<file path="config.mk">
export PLATFORM = ihp-sg13g2
export DESIGN_NAME = mc_sequencer
export DESIGN_NICKNAME = d
export VERILOG_FILES = /design/src/rtl/mc_pkg.sv /design/src/rtl/mc_decode.sv /design/src/rtl/mc_sequencer.sv
export SDC_FILE = /design/constraint.sdc
export NUM_CORES = 1
export LEC_CHECK = 0
export ABC_CLOCK_PERIOD_IN_PS = 1300
export BUFFER_PORTS_ARGS = -buffer_cell sg13g2_buf_4
export CELL_PAD_IN_SITES_DETAIL_PLACEMENT = 0
export CELL_PAD_IN_SITES_GLOBAL_PLACEMENT = 1
export CORE_UTILIZATION = 24
export DETAILED_ROUTE_END_ITERATION = 8
export PLACE_DENSITY = 0.84
export SYNTH_ARGS = -nofsm -noshare
export SYNTH_HDL_FRONTEND = slang
export SYNTH_HIERARCHICAL = 1
export SYNTH_SLANG_ARGS = --single-unit
export TNS_END_PERCENT = 30
</file>
<file path="constraint.sdc">
create_clock -name clk -period 1.3 [get_ports clk]
set_input_delay 0.065 -clock clk [delete_from_list [all_inputs] [get_ports clk]]
set_output_delay 0.065 -clock clk [all_outputs]
set_load 0.01 [all_outputs]
</file>
<file path="src/rtl/mc_pkg.sv">
// mc_pkg: state, mux-select and opcode encodings shared by the multicycle sequencer.
package mc_pkg;
  typedef enum logic [2:0] {
    S_FETCH  = 3'd0,
    S_DECODE = 3'd1,
    S_EXEC   = 3'd2,
    S_MEM    = 3'd3,
    S_WB     = 3'd4
  } state_e;
  typedef enum logic [1:0] {NPC_PC4 = 2'b00, NPC_BR = 2'b01, NPC_JAL = 2'b10, NPC_JR = 2'b11} npc_e;
  typedef enum logic [1:0] {WR_RT = 2'b00, WR_RD = 2'b01, WR_RA = 2'b10} wr_sel_e;
  typedef enum logic [1:0] {WD_ALU = 2'b00, WD_MEM = 2'b01, WD_PC4 = 2'b10} wd_sel_e;
  typedef enum logic [1:0] {EXT_ZERO = 2'b00, EXT_SIGN = 2'b01, EXT_LUI = 2'b10} ext_e;
  typedef enum logic [2:0] {ALU_ADD = 3'b000, ALU_SUB = 3'b001, ALU_OR = 3'b010} alu_e;
  localparam logic [1:0] MT_WORD = 2'b00;
  localparam logic [5:0] OP_RTYPE = 6'h00;
  localparam logic [5:0] OP_BLTZ  = 6'h01;
  localparam logic [5:0] OP_JAL   = 6'h03;
  localparam logic [5:0] OP_BEQ   = 6'h04;
  localparam logic [5:0] OP_ORI   = 6'h0D;
  localparam logic [5:0] OP_LUI   = 6'h0F;
  localparam logic [5:0] OP_LW    = 6'h23;
  localparam logic [5:0] OP_SW    = 6'h2B;
  localparam logic [5:0] FN_JR    = 6'h08;
  localparam logic [5:0] FN_ADDU  = 6'h21;
  localparam logic [5:0] FN_SUBU  = 6'h23;
  typedef struct packed {
    logic addu, subu, jr, ori, lui, lw, sw, beq, bltz, jal;
  } cls_t;
endpackage

</file>
<file path="src/rtl/mc_decode.sv">
// mc_decode: maps opcode/funct to a one-hot instruction class plus an illegal flag.
module mc_decode
  import mc_pkg::*;
(
  input  logic [5:0] opcode,
  input  logic [5:0] funct,
  output cls_t       cls,
  output logic       bad
);
  logic rtype;
  assign rtype    = opcode == OP_RTYPE;
  assign cls.addu = rtype && funct == FN_ADDU;
  assign cls.subu = rtype && funct == FN_SUBU;
  assign cls.jr   = rtype && funct == FN_JR;
  assign cls.ori  = opcode == OP_ORI;
  assign cls.lui  = opcode == OP_LUI;
  assign cls.lw   = opcode == OP_LW;
  assign cls.sw   = opcode == OP_SW;
  assign cls.beq  = opcode == OP_BEQ;
  assign cls.bltz = opcode == OP_BLTZ;
  assign cls.jal  = opcode == OP_JAL;
  assign bad      = ~|cls;
endmodule

</file>
<file path="src/rtl/mc_sequencer.sv">
// mc_sequencer: multicycle MIPS-subset control FSM with sticky illegal flag.
// Optional perf counters are built only when MC_SEQUENCER_PERF_EN is defined.
module mc_sequencer
  import mc_pkg::*;
(
  input  logic        clk,
  input  logic        reset,
  input  logic [5:0]  opcode,
  input  logic [5:0]  funct,
  input  logic        zero,
  input  logic        branch,
  input  logic        mem_ready,
  output logic        pc_wr,
  output logic        ir_wr,
  output logic [1:0]  npc_op,
  output logic [1:0]  wr_sel,
  output logic [1:0]  wd_sel,
  output logic        rf_wr,
  output logic [1:0]  ext_op,
  output logic        alu_src,
  output logic [2:0]  alu_op,
  output logic        dm_rd,
  output logic        dm_wr,
  output logic [1:0]  mem_type,
  output logic [2:0]  state,
  output logic        illegal,
  output logic [31:0] cycle_cnt,
  output logic [31:0] instr_cnt
);
  state_e st, nxt;
  cls_t cls;
  logic bad, ill_q, set_ill, alu_st;
  logic pc_wr_c, ir_wr_c, rf_wr_c, dm_rd_c, dm_wr_c;
  mc_decode u_dec (.opcode(opcode), .funct(funct), .cls(cls), .bad(bad));
  // ALU controls only follow the opcode once the instruction reaches the datapath
  assign alu_st  = st == S_EXEC || st == S_MEM || st == S_WB;
  assign alu_src = alu_st & (cls.ori | cls.lui | cls.lw | cls.sw);
  assign ext_op  = !alu_st ? EXT_ZERO : cls.lui ? EXT_LUI : (cls.lw | cls.sw) ? EXT_SIGN : EXT_ZERO;
  assign alu_op  = !alu_st ? ALU_ADD : (cls.ori | cls.lui) ? ALU_OR : cls.beq ? ALU_SUB : ALU_ADD;
  assign mem_type = MT_WORD;
  always_comb begin
    nxt = S_FETCH;
    pc_wr_c = 1'b0;
    ir_wr_c = 1'b0;
    rf_wr_c = 1'b0;
    dm_rd_c = 1'b0;
    dm_wr_c = 1'b0;
    set_ill = 1'b0;
    npc_op = NPC_PC4;
    wr_sel = WR_RT;
    wd_sel = WD_ALU;
    case (st)
      S_FETCH: begin
        ir_wr_c = mem_ready;
        nxt = mem_ready ? S_DECODE : S_FETCH;
      end
      S_DECODE: begin
        pc_wr_c = cls.jal | cls.jr | bad;
        rf_wr_c = cls.jal;
        set_ill = bad;
        npc_op = cls.jal ? NPC_JAL : cls.jr ? NPC_JR : NPC_PC4;
        wr_sel = cls.jal ? WR_RA : WR_RT;
        wd_sel = cls.jal ? WD_PC4 : WD_ALU;
        nxt = (cls.jal | cls.jr | bad) ? S_FETCH : S_EXEC;
      end
      S_EXEC: begin
        pc_wr_c = cls.beq | cls.bltz;
        npc_op = (cls.beq & zero) | (cls.bltz & branch) ? NPC_BR : NPC_PC4;
        nxt = (cls.lw | cls.sw) ? S_MEM : (cls.beq | cls.bltz) ? S_FETCH : S_WB;
      end
      S_MEM: begin
        dm_rd_c = cls.lw;
        dm_wr_c = ~cls.lw;
        pc_wr_c = ~cls.lw & mem_ready;
        nxt = !mem_ready ? S_MEM : cls.lw ? S_WB : S_FETCH;
      end
      S_WB: begin
        rf_wr_c = 1'b1;
        pc_wr_c = 1'b1;
        wr_sel = (cls.addu | cls.subu) ? WR_RD : WR_RT;
        wd_sel = cls.lw ? WD_MEM : WD_ALU;
      end
      default: nxt = S_FETCH;
    endcase
  end
  // strobes are masked by reset so an asserted reset kills them within the cycle
  assign pc_wr = pc_wr_c & reset;
  assign ir_wr = ir_wr_c & reset;
  assign rf_wr = rf_wr_c & reset;
  assign dm_rd = dm_rd_c & reset;
  assign dm_wr = dm_wr_c & reset;
  assign state = st;
  assign illegal = ill_q;
  always_ff @(posedge clk or negedge reset)
    if (!reset) begin
      st <= S_FETCH;
      ill_q <= 1'b0;
    end else begin
      st <= nxt;
      ill_q <= ill_q | set_ill;
    end
`ifdef MC_SEQUENCER_PERF_EN
  logic [31:0] cyc_q, ins_q;
  always_ff @(posedge clk or negedge reset)
    if (!reset) begin
      cyc_q <= '0;
      ins_q <= '0;
    end else begin
      cyc_q <= cyc_q + 32'd1;
      ins_q <= ins_q + 32'(pc_wr_c);
    end
  assign cycle_cnt = cyc_q;
  assign instr_cnt = ins_q;
`else
  assign cycle_cnt = '0;
  assign instr_cnt = '0;
`endif
endmodule
</file>
==> out/summary.txt, run 1 <==
Die Y = 116 um
worst clock skew = 0.00100 ns
final hold slack = 0.0975 ns
tap cells = 0
die span in x = 116 um
routed wire length = 4710 um
Syn Area/Cell = 9.70 um2
simple-gate share of the synthesized area = 37.7%
Syn-to-layout area delta = 42.0%
endpoints failing setup = 0
highest net fanout along the worst path = 5
Fillers = 420
mux share of post-synthesis cell area = 1.28%
Worst Max-Slew Pin Slew = 0.318 ns
worst-path cell chain = buf_16 > or4_1 > or4_2 > a21oi_2 > a21oi_2 > or4_1 > nand4_1 > nand3_1 > buf_4
grt total ovfl = 0
Compound-Gate Fraction of Synth Area = 8.36%
Vias = 935
xor and xnor area share after synthesis = 1.86%
Final Hold Viols = 0
Starting Density = 25.8%
MaxCap Viol Count = 0
Synth top area share = 31.6%
Ys Warns = 4
clock tree from TritonCTS = done
maximum level of the CTS H-tree = 1
Worst Path Arrival = 1.18 ns
initial antenna violation count = 0
Die Area = 0.0134 mm2
Worst slew margin = 87.3%
Worst Hold Class = in -> reg
Yosys cell types = 31
IO Count = 104
Worst Slack Setup Final = 0.0582 ns
ys flop type = dfrbpq_1
largest family of logic cells by synthesized area = simple AND/OR/NAND/NOR gates
number of remaining DRC errors = 0
first-pass iteration count of the detailed router = 4
Final Cycle Share = 95.5%
routability cong. = 0.574
Rows = 20
Final min period = 1.24 ns
max-fanout violation count = 0
share of layout cells above drive strength 1 = 21.9%
initial DRC count = 27
GRT Total Usage = 4.58%
CTS Buf Count = 3
CP max stage delay = 0.26 ns
largest net degree at the start of global routing = 9
sequential area share after synthesis = 12.5%
outcome = finished, final reports clean
Critical Path Start Type = input pin
Metal3 Routed Length = 2410 um
hold_buf cts = 0
CTS root buf = buf_4
final net count = 229
Worst-Skew Late Latency = 0.16 ns
Peak VDD IR = 0.999 mV
routed length on Metal2 = 2290 um
largest cells by area after synthesis = buf_1 32%, dfrbpq_1 13%, nor2_1 7.0%, nor3_1 5.2%, or4_1 3.7%
ANT nets after route = 0
ANT cells = 0
post-synthesis cell area = 0.00156 mm2
port bufs = 36
via/cell ratio = 4.45
Max Fclk = 805 MHz
DR WL/cell = 22.4 um
core area = 0.00606 mm2
Final Max Slew Viols = 0
DP HPWL = 4140 um
Metal4 wire length = 15 um
first-pass GRT wire length = 6860 um
post-synthesis cell count = 161
vias in the first global route = 1003
LEAKAGE = 249 nW
clk slew on worst S/H paths = 0.03 ns
CP max-delay cell = or4_2
Post-synth top cells = 68 x buf_1, 15 x nor2_1, 9 x inv_1, 9 x nor3_1
Pwr Total = 0.000483 W
Synth area leader = buf_1
CP required = 1.24 ns
Setup CP Type = in -> out
RSZ-0062 raised after global routing = yes
Sum Neg Setup Slack = 0 ns
flops & latches, synth = 4
Crit. End Element = output pin
worst slack, placed = 0.0686 ns
Max Buffers Root-to-Sink = 2
most frequent cell after synthesis = buf_1
total power divided by cell area = 218 mW/mm2
clock sinks = 4
[final cells by class]
type                       instances  area [um2]  share of cell area (%)
sequential                         4         196                    8.83
timing repair buffer              50         664                    29.9
inverter                           9        49.0                    2.21
multi-input combinational         77         780                    35.2
clock buffer                       3        43.5                    1.96
tie                               67         486                    21.9
[kinds of logic (layout without fill, tap and decap cells)]
| family | count (synthesis) | after routing |
|---|---|---|
| AOI/OAI and AO/OA | 13 | 13 |
| xor gates and xnor gates | 2 | 2 |
| buffers and inverters | 79 | 62 |
| DFF | 4 | 4 |
| muxes | 1 | 1 |
| other | 1 | 67 |
| and+or+nand+nor | 61 | 61 |
[state kept, by name, indices dropped and copies added, names as in the netlist]
signal	count
illegal	1
state	3
[report_power, final]
part / internal [W] / switching [W]
Combinational: 0.0000766 / 0.000108
Sequential: 0.000171 / 0.00000763
Clock: 0.0000837 / 0.0000357
[worst max-delay path, delay by kind of cell]
| family | cells | cell delay [ns] |
|---|---|---|
| AND/OR/NAND/NOR | 5 | 0.85 |
| AO/OA/AOI/OAI | 2 | 0.12 |
| buffers and inverters | 2 | 0.15 |
[cells in the final DEF, fill, tap and decap left out, drive strengths merged, types with 3 or more instances in the layout]
cell	Yosys	final
nand4	5	5
nand3	5	5
dfrbpq	4	4
buf	70	53
or4	5	5
inv	9	9
nor3	10	10
tielo	1	67
o21ai	3	3
a21oi	6	6
nand2b	7	7
nand2	4	4
nor2	15	15
[per-stage QoR]
step / std cells / cell area, um2 / utilization [%]
5_1_grt: 210 / 2220 / 36.6
6_report: 210 / 2220 / 36.6
2_1_floorplan: 227 / 2040 / -
4_1_cts: 201 / 2100 / 34.7
3_5_place_dp: 198 / 2060 / 34.0
3_3_place_gp: 198 / 2060 / 34.0
[per-layer routing]
metal | vias up | part of all wire (%) | track usage [%]
Metal1 | 499 | - | -
Metal2 | 430 | 49 | 10.0
Metal3 | 6 | 51 | 8.43
Metal4 | 0 | 0.32 | 0
Metal5 | - | 0 | 0
[timing repair]
action | in CTS | in global routing
resized for setup | 0 | 5
endpoints found under the setup margin | 0 | 1
endpoints found under the hold margin | 0 | 0
setup buffers | 0 | 9
[path summary, 6_finish.rpt]
kind | endpoint | slack [ns] | depth (start not counted) | startpoint
worst max-delay path | pc_wr | 0.06 | 9 | opcode[3]
worst min-delay path | state[2]$_DFF_PN0_ | 0.1 | 3 | mem_ready
worst max register to register | state[1]$_DFF_PN0_ | 0.46 | 4 | state[1]$_DFF_PN0_
worst min register to register | illegal$_DFF_PN0_ | 0.30 | 1 | illegal$_DFF_PN0_
max in group asynchronous | illegal$_DFF_PN0_ | 1.16 | 1 | reset
min in group asynchronous | state[0]$_DFF_PN0_ | 0.12 | 1 | reset
Power figures use the tool's default switching activity.
==> run 2, diff against run 1 <==
--- a/config.mk
+++ b/config.mk
@@ -5,11 +5,12 @@
 export SDC_FILE = /design/constraint.sdc
 export NUM_CORES = 1
 export LEC_CHECK = 0
+export ABC_AREA = 1
 export ABC_CLOCK_PERIOD_IN_PS = 1300
 export BUFFER_PORTS_ARGS = -buffer_cell sg13g2_buf_4
 export CELL_PAD_IN_SITES_DETAIL_PLACEMENT = 0
 export CELL_PAD_IN_SITES_GLOBAL_PLACEMENT = 1
-export CORE_UTILIZATION = 24
+export CORE_UTILIZATION = 23
 export DETAILED_ROUTE_END_ITERATION = 8
 export PLACE_DENSITY = 0.84
 export SYNTH_ARGS = -nofsm -noshare
==> out/summary.txt, run 2 <==
maximum level of the CTS H-tree = 1 (unchanged)
outcome = finished, final reports clean
LEAKAGE = 279 nW (+12%)
Fillers = 463 (+10%)
via/cell ratio = 3.93 (-12%)
ys flop type = dfrbpq_1
post-synthesis cell area = 0.00155 mm2 (-0.93%)
IO Count = 104 (unchanged)
Worst Max-Slew Pin Slew = 0.239 ns (-0.0781 ns)
ANT cells = 0 (unchanged)
most frequent cells in the layout = 67 x tielo, 39 x buf_4, 26 x nor2_1
Sum Neg Setup Slack = 0 ns (unchanged)
Max Buffers Root-to-Sink = 2 (unchanged)
CP dominant cell by count = nor2_1
Crit. End Element = output pin
Die Y = 117 um (+1.2%)
initial DRC count = 74 (+170%)
highest net fanout along the worst path = 4 (-1)
final hold slack = 0.106 ns (+0.00806 ns)
grt total ovfl = 0 (unchanged)
worst clock skew = 0.00175 ns (+0.000747 ns)
largest net degree at the start of global routing = 7 (-2)
power share of the clock group = 26.7% (+1.9 points)
CTS root buf = buf_4
Synth area leader = buf_1
Worst slew margin = 90.5% (+3.1 points)
CP max stage delay = 0.13 ns (-0.13 ns)
vias in the first global route = 978 (-2.5%)
CTS Buf Count = 3 (unchanged)
MaxCap Viol Count = 0 (unchanged)
GRT Total Usage = 4.32% (-0.26 points)
Vias = 849 (-9.2%)
CP max-delay cell = nor3_1
core area = 0.00648 mm2 (+6.9%)
Syn-to-layout area delta = 36.3%
Worst Slack Setup Final = 0.209 ns (+0.151 ns)
Peak VDD IR = 2.61 mV (+160%)
Final min period = 1.09 ns (-0.151 ns)
Final Hold Viols = 0 (unchanged)
CP required = 1.24 ns (about the same)
worst-path cell chain = buf_4 > nor2_1 > nand2b_1 > nor2_1 > nor2_1 > nand3_1 > nor2_1 > nor3_1 > nor2_1 > nor3_1 > nor2b_1 > buf_4
first-pass iteration count of the detailed router = 4 (unchanged)
post-cts sizing count = 0 (unchanged)
sequential area share after synthesis = 12.7% (+0.12 points)
most frequent cell after synthesis = buf_1
first-pass GRT wire length = 6660 um (-2.9%)
initial antenna violation count = 0 (unchanged)
Sw Share = 30.0% (-1.3 points)
RSZ-0062 raised after global routing = no
max-fanout violation count = 0 (unchanged)
tap cells = 0 (unchanged)
logic gate share of total power = 33.1% (-5.1 points)
ANT nets after route = 0 (unchanged)
Synth top area share = 31.9% (+0.29 points)
clk slew on worst S/H paths = 0.03 ns (about the same)
max reg flops = 3 (unchanged)
Seq pwr share = 40.2% (+3.1 points)
share of layout cells above drive strength 1 = 23.1% (+1.2 points)
Final Cycle Share = 83.9% (-12 points)
die span in x = 117 um (+1.2%)
Critical Path Start Type = input pin
Placed Cells = 213 (+7.6%)
Die Area = 0.0137 mm2 (+2.3%)
total power divided by cell area = 207 mW/mm2 (-5.0%)
Worst Hold Class = in -> async
Post CTS Setup Buffer Count = 0 (unchanged)
worst slack, placed = 0.168 ns (+0.0995 ns)
clock sinks = 4 (unchanged)
Worst Path Arrival = 1.03 ns (-0.15 ns)
Max Fclk = 917 MHz (+14%)
Worst-Skew Late Latency = 0.15 ns (about the same)
number of remaining DRC errors = 0 (unchanged)
clock tree from TritonCTS = done
final non-filler cell total = 216 (+2.9%)
post-synthesis cell count = 178 (+11%)
Final Max Slew Viols = 0 (unchanged)
port bufs = 36 (unchanged)
largest cells by area after synthesis = buf_1 32%, dfrbpq_1 13%, nor2_1 13%, inv_1 6.7%, nand2_1 5.6%
Setup CP Type = in -> out
Post-synth top cells = 68 x buf_1, 27 x nor2_1, 19 x inv_1, 12 x nand2_1, 9 x nor3_1
routability cong. = 0.554 (-3.5%)
Starting Density = 23.9% (-1.9 points)
hold_buf cts = 0 (unchanged)
final net count = 235 (+2.6%)
Pint = 0.000305 W (-7.9%)
Ys Warns = 4 (unchanged)
flops & latches, synth = 4 (unchanged)
DR WL/cell = 20.7 um (-7.7%)
commonest non-fill, non-tap cell in the layout = tielo
Syn Area/Cell = 8.69 um2 (-10%)
endpoints failing setup = 0 (unchanged)
routed wire length = 4470 um (-5.1%)
Rows = 21 (+5.0%)
Switching Power = 0.000131 W (-13%)
Yosys cell types = 23 (-26%)
DP HPWL = 4170 um (+0.89%)
==> run 2: changes by cell type after synthesis, moves of 4 or more <==
cell     change
nand4_1      -4
nor2_1      +12
or4_1        -4
nand2_1      +8
inv_1       +10
==> run 2: worst paths after layout <==
check | start | to | slack [ns] | cells past startpoint
setup reg to reg | state[1]$_DFF_PN0_ | state[2]$_DFF_PN0_ | 0.41 | 4
setup / recovery | opcode[1] | pc_wr | 0.21 | 12
max in group asynchronous | reset | illegal$_DFF_PN0_ | 1.17 | 1
hold / removal | reset | state[2]$_DFF_PN0_ | 0.11 | 1
min in group clk | mem_ready | state[2]$_DFF_PN0_ | 0.13 | 3
hold reg to reg | illegal$_DFF_PN0_ | illegal$_DFF_PN0_ | 0.30 | 1
==> run 2: cell families after synthesis <==
kind of cell           count (synthesis)  share of synthesized area, %
buffers and inverters                 90                          40.4
other                                  1                         0.469
and+or+nand+nor                       73                          39.7
AOI/OAI and AO/OA                     10                          6.68
DFF                                    4                          12.7
==> run 2: area by class of cell <==
| type | count | area, um2 | share of cell area (%) |
|---|---|---|---|
| tie | 67 | 486 | 23.0 |
| multi-input combinational | 83 | 722 | 34.2 |
| timing repair buffer | 37 | 530 | 25.1 |
| clock buffer | 3 | 43.5 | 2.06 |
| sequential | 4 | 196 | 9.29 |
| inverter | 22 | 132 | 6.28 |
==> run 2: power by group through the flow <==
stage / sequential [W] / clock, W / combinational, W
after floorplan: 0.000176 / 0 / 0.000117
after global placement: 0.000177 / 0 / 0.000134
after detailed placement: 0.000177 / 0 / 0.000135
after CTS: 0.000176 / 0.000119 / 0.000135
after global routing: 0.000176 / 0.000129 / 0.000163
final: 0.000176 / 0.000116 / 0.000144
==> run 2: worst max-delay path, delay by kind of cell <==
family                 cells  cell delay (ns)
buffers and inverters      2             0.14
AND/OR/NAND/NOR           10             0.81
==> run 2: routing by layer <==
| layer | routed length (um) | share of wire, % | track usage [%] |
|---|---|---|---|
| Metal2 | 2250 | 50 | 10.0 |
| Metal3 | 2190 | 49 | 7.51 |
| Metal4 | 24 | 0.54 | 0 |
| Metal5 | 0 | 0 | 0 |
==> run 2: stage by stage <==
step           utilization (%)  total power (W)  instance area [um2]
2_1_floorplan                -         0.000293                 2030
3_3_place_gp              31.8         0.000311                 2060
3_5_place_dp              31.8         0.000311                 2060
4_1_cts                   32.5         0.000430                 2110
5_1_grt                   32.6         0.000468                 2110
6_report                  32.6         0.000436                 2110
==> run 3, diff against run 2 <==
--- a/config.mk
+++ b/config.mk
@@ -6,13 +6,13 @@
 export NUM_CORES = 1
 export LEC_CHECK = 0
 export ABC_AREA = 1
-export ABC_CLOCK_PERIOD_IN_PS = 1300
+export ABC_CLOCK_PERIOD_IN_PS = 950
 export BUFFER_PORTS_ARGS = -buffer_cell sg13g2_buf_4
 export CELL_PAD_IN_SITES_DETAIL_PLACEMENT = 0
 export CELL_PAD_IN_SITES_GLOBAL_PLACEMENT = 1
-export CORE_UTILIZATION = 23
+export CORE_UTILIZATION = 21
 export DETAILED_ROUTE_END_ITERATION = 8
-export PLACE_DENSITY = 0.84
+export PLACE_DENSITY = 0.8
 export SYNTH_ARGS = -nofsm -noshare
 export SYNTH_HDL_FRONTEND = slang
 export SYNTH_HIERARCHICAL = 1
==> constraint.sdc (replaced) <==
create_clock -name clk -period 0.95 [get_ports clk]
set_input_delay 0.0475 -clock clk [delete_from_list [all_inputs] [get_ports clk]]
set_output_delay 0.0475 -clock clk [all_outputs]
set_load 0.01 [all_outputs]
==> out/summary.txt, run 3 (synthesis gave the netlist of run 2 again) <==
CTS root buf = buf_4
LEAKAGE = 298 nW (+6.9%)
ANT nets after route = 0 (unchanged)
CP dominant cell by count = nor3_2
clk slew on worst S/H paths = 0.03 ns (about the same)
GRT Total Usage = 4.13% (-0.18 points)
die span in x = 121 um (+3.3%)
initial DRC count = 63 (-15%)
failing checks = negative setup slack
routed length on Metal2 = 2680 um (+19%)
Sum Neg Setup Slack = -0.0209 ns (-0.0209 ns)
Final Hold Viols = 0 (unchanged)
clock tree from TritonCTS = done
Syn-to-layout area delta = 58.6%
Worst-Skew Late Latency = 0.15 ns (about the same)
Starting Density = 21.8% (-2.1 points)
Critical Path Start Type = register
max-fanout violation count = 0 (unchanged)
Rows = 22 (+4.8%)
max reg flops = 3 (unchanged)
Worst Hold Class = in -> async
Max Fclk = 1030 MHz
tap cells = 0 (unchanged)
clock sinks = 4 (unchanged)
Crit. End Element = output pin
IO Count = 104 (unchanged)
CP required = 0.90 ns (-0.34 ns)
routed wire length = 4780 um (+6.9%)
Vias = 893 (+5.2%)
CTS Buf Count = 3 (unchanged)
grt total ovfl = 0 (unchanged)
worst clock skew = 0.00165 ns (-0.0000987 ns)
CP max stage delay = 0.22 ns (+0.09 ns)
Die Area = 0.0146 mm2 (+6.6%)
outcome = finished with violations
number of remaining DRC errors = 0 (unchanged)
commonest non-fill, non-tap cell in the layout = tielo
ANT cells = 0 (unchanged)
Final Max Slew Viols = 0 (unchanged)
most frequent cells in the layout = 67 x tielo, 36 x buf_4, 22 x nor2_1
Max Buffers Root-to-Sink = 2 (unchanged)
CP max-delay cell = dfrbpq_2
final net count = 254 (+8.1%)
Metal3 Routed Length = 2070 um (-5.5%)
hold_buf cts = 0 (unchanged)
worst reg2reg path depth = 6 (+2)
Worst Slack Setup Final = -0.0209 ns (-0.230 ns)
Final min period = 0.971 ns
reg-to-reg slack, setup = 0.15 ns (-0.26 ns)
initial antenna violation count = 0 (unchanged)
critical path depth in cells = 6 (-6)
Metal4 wire length = 21 um (-13%)
total power divided by cell area = 262 mW/mm2 (+27%)
routability cong. = 0.565 (+1.9%)
MaxCap Viol Count = 0 (unchanged)
Final Cycle Share = 102%
worst-path cell chain = nor3_2 > inv_2 > nand2_1 > nor3_2 > nor2b_1 > buf_4
core area = 0.00711 mm2 (+9.7%)
Crit path max-delay family = simple AND/OR/NAND/NOR gates
DR WL/cell = 20.3 um (-1.7%)
share of layout cells above drive strength 1 = 32.8% (+9.6 points)
Peak VDD IR = 1.47 mV (-43%)
worst slack, placed = -0.0666 ns (-0.235 ns)
Setup CP Type = reg -> out
highest net fanout along the worst path = 6 (+2)
first-pass GRT wire length = 6720 um (+0.86%)
via/cell ratio = 3.80 (-3.3%)
CP bufs+invs = 2 (unchanged)
Worst Max-Slew Pin Slew = 0.151 ns (-0.0881 ns)
endpoints failing setup = 1 (+1)
Worst Path Arrival = 0.92 ns (-0.11 ns)
Die Y = 121 um (+3.3%)
DP HPWL = 4160 um (-0.27%)
first-pass iteration count of the detailed router = 3 (-1)
RSZ-0062 raised after global routing = yes
maximum level of the CTS H-tree = 1 (unchanged)
Worst slew margin = 94.0% (+3.5 points)
Pwr Total = 0.000642 W (+47%)
vias in the first global route = 1012 (+3.5%)
largest net degree at the start of global routing = 7 (unchanged)
port bufs = 36 (unchanged)
[run 3: cell types whose count changed in the layout (fill, tap and decap cells not counted), moves of 3 or more]
cell	change
inv_2	+3
dfrbpq_1	-3
nor2_1	-4
inv_1	-3
buf_4	-3
dfrbpq_2	+3
nor3_2	+8
buf_1	+16
nand2_2	+3
nor3_1	-8
nor2_2	+4
nand2_1	-3
[run 3: final timing paths]
path	startpoint	to
worst min-delay path	reset	state[0]$_DFF_PN0_
worst max register to register	state[2]$_DFF_PN0_	state[1]$_DFF_PN0_
max in group asynchronous	reset	state[2]$_DFF_PN0_
worst max-delay path	state[1]$_DFF_PN0_	pc_wr
worst min register to register	illegal$_DFF_PN0_	illegal$_DFF_PN0_
min in group clk	mem_ready	state[0]$_DFF_PN0_
[run 3: repair_timing]
action,4_1_cts,5_1_grt
resized for setup,11,22
setup buffers,2,2
setup endpoints to repair,9,10
pin swaps,2,11
[run 3: area by class of cell]
type	count	area (um2)
timing repair buffer	56	758
tie	67	486
clock buffer	3	43.5
multi-input combinational	83	827
fill	515	4650
inverter	22	138
sequential	4	201
[run 3: where the power goes]
group          total [W]  switching [W]  internal (W)
logic           0.000240       0.000139      0.000101
clock network   0.000158      0.0000429      0.000114
registers       0.000245      0.0000101      0.000234
[run 3: stage by stage]
stage / utilization (%) / cell area [um2] / std cells / hold slack (ns)
detailed placement: 30.6 / 2170 / 228 / 0.248
global placement: 30.6 / 2170 / 228 / 0.245
global route: 34.6 / 2450 / 235 / 0.0865
floorplan: - / 2030 / 244 / 0.145
finish: 34.6 / 2450 / 235 / 0.0899
CTS: 32.3 / 2290 / 233 / 0.0870
[run 3: metal layers]
layer	track usage, %	share of wire, %	up-vias
Metal5	0	0	-
Metal4	0	0.44	0
Metal3	6.74	43	2
Metal2	10.2	56	359
Metal1	-	-	532
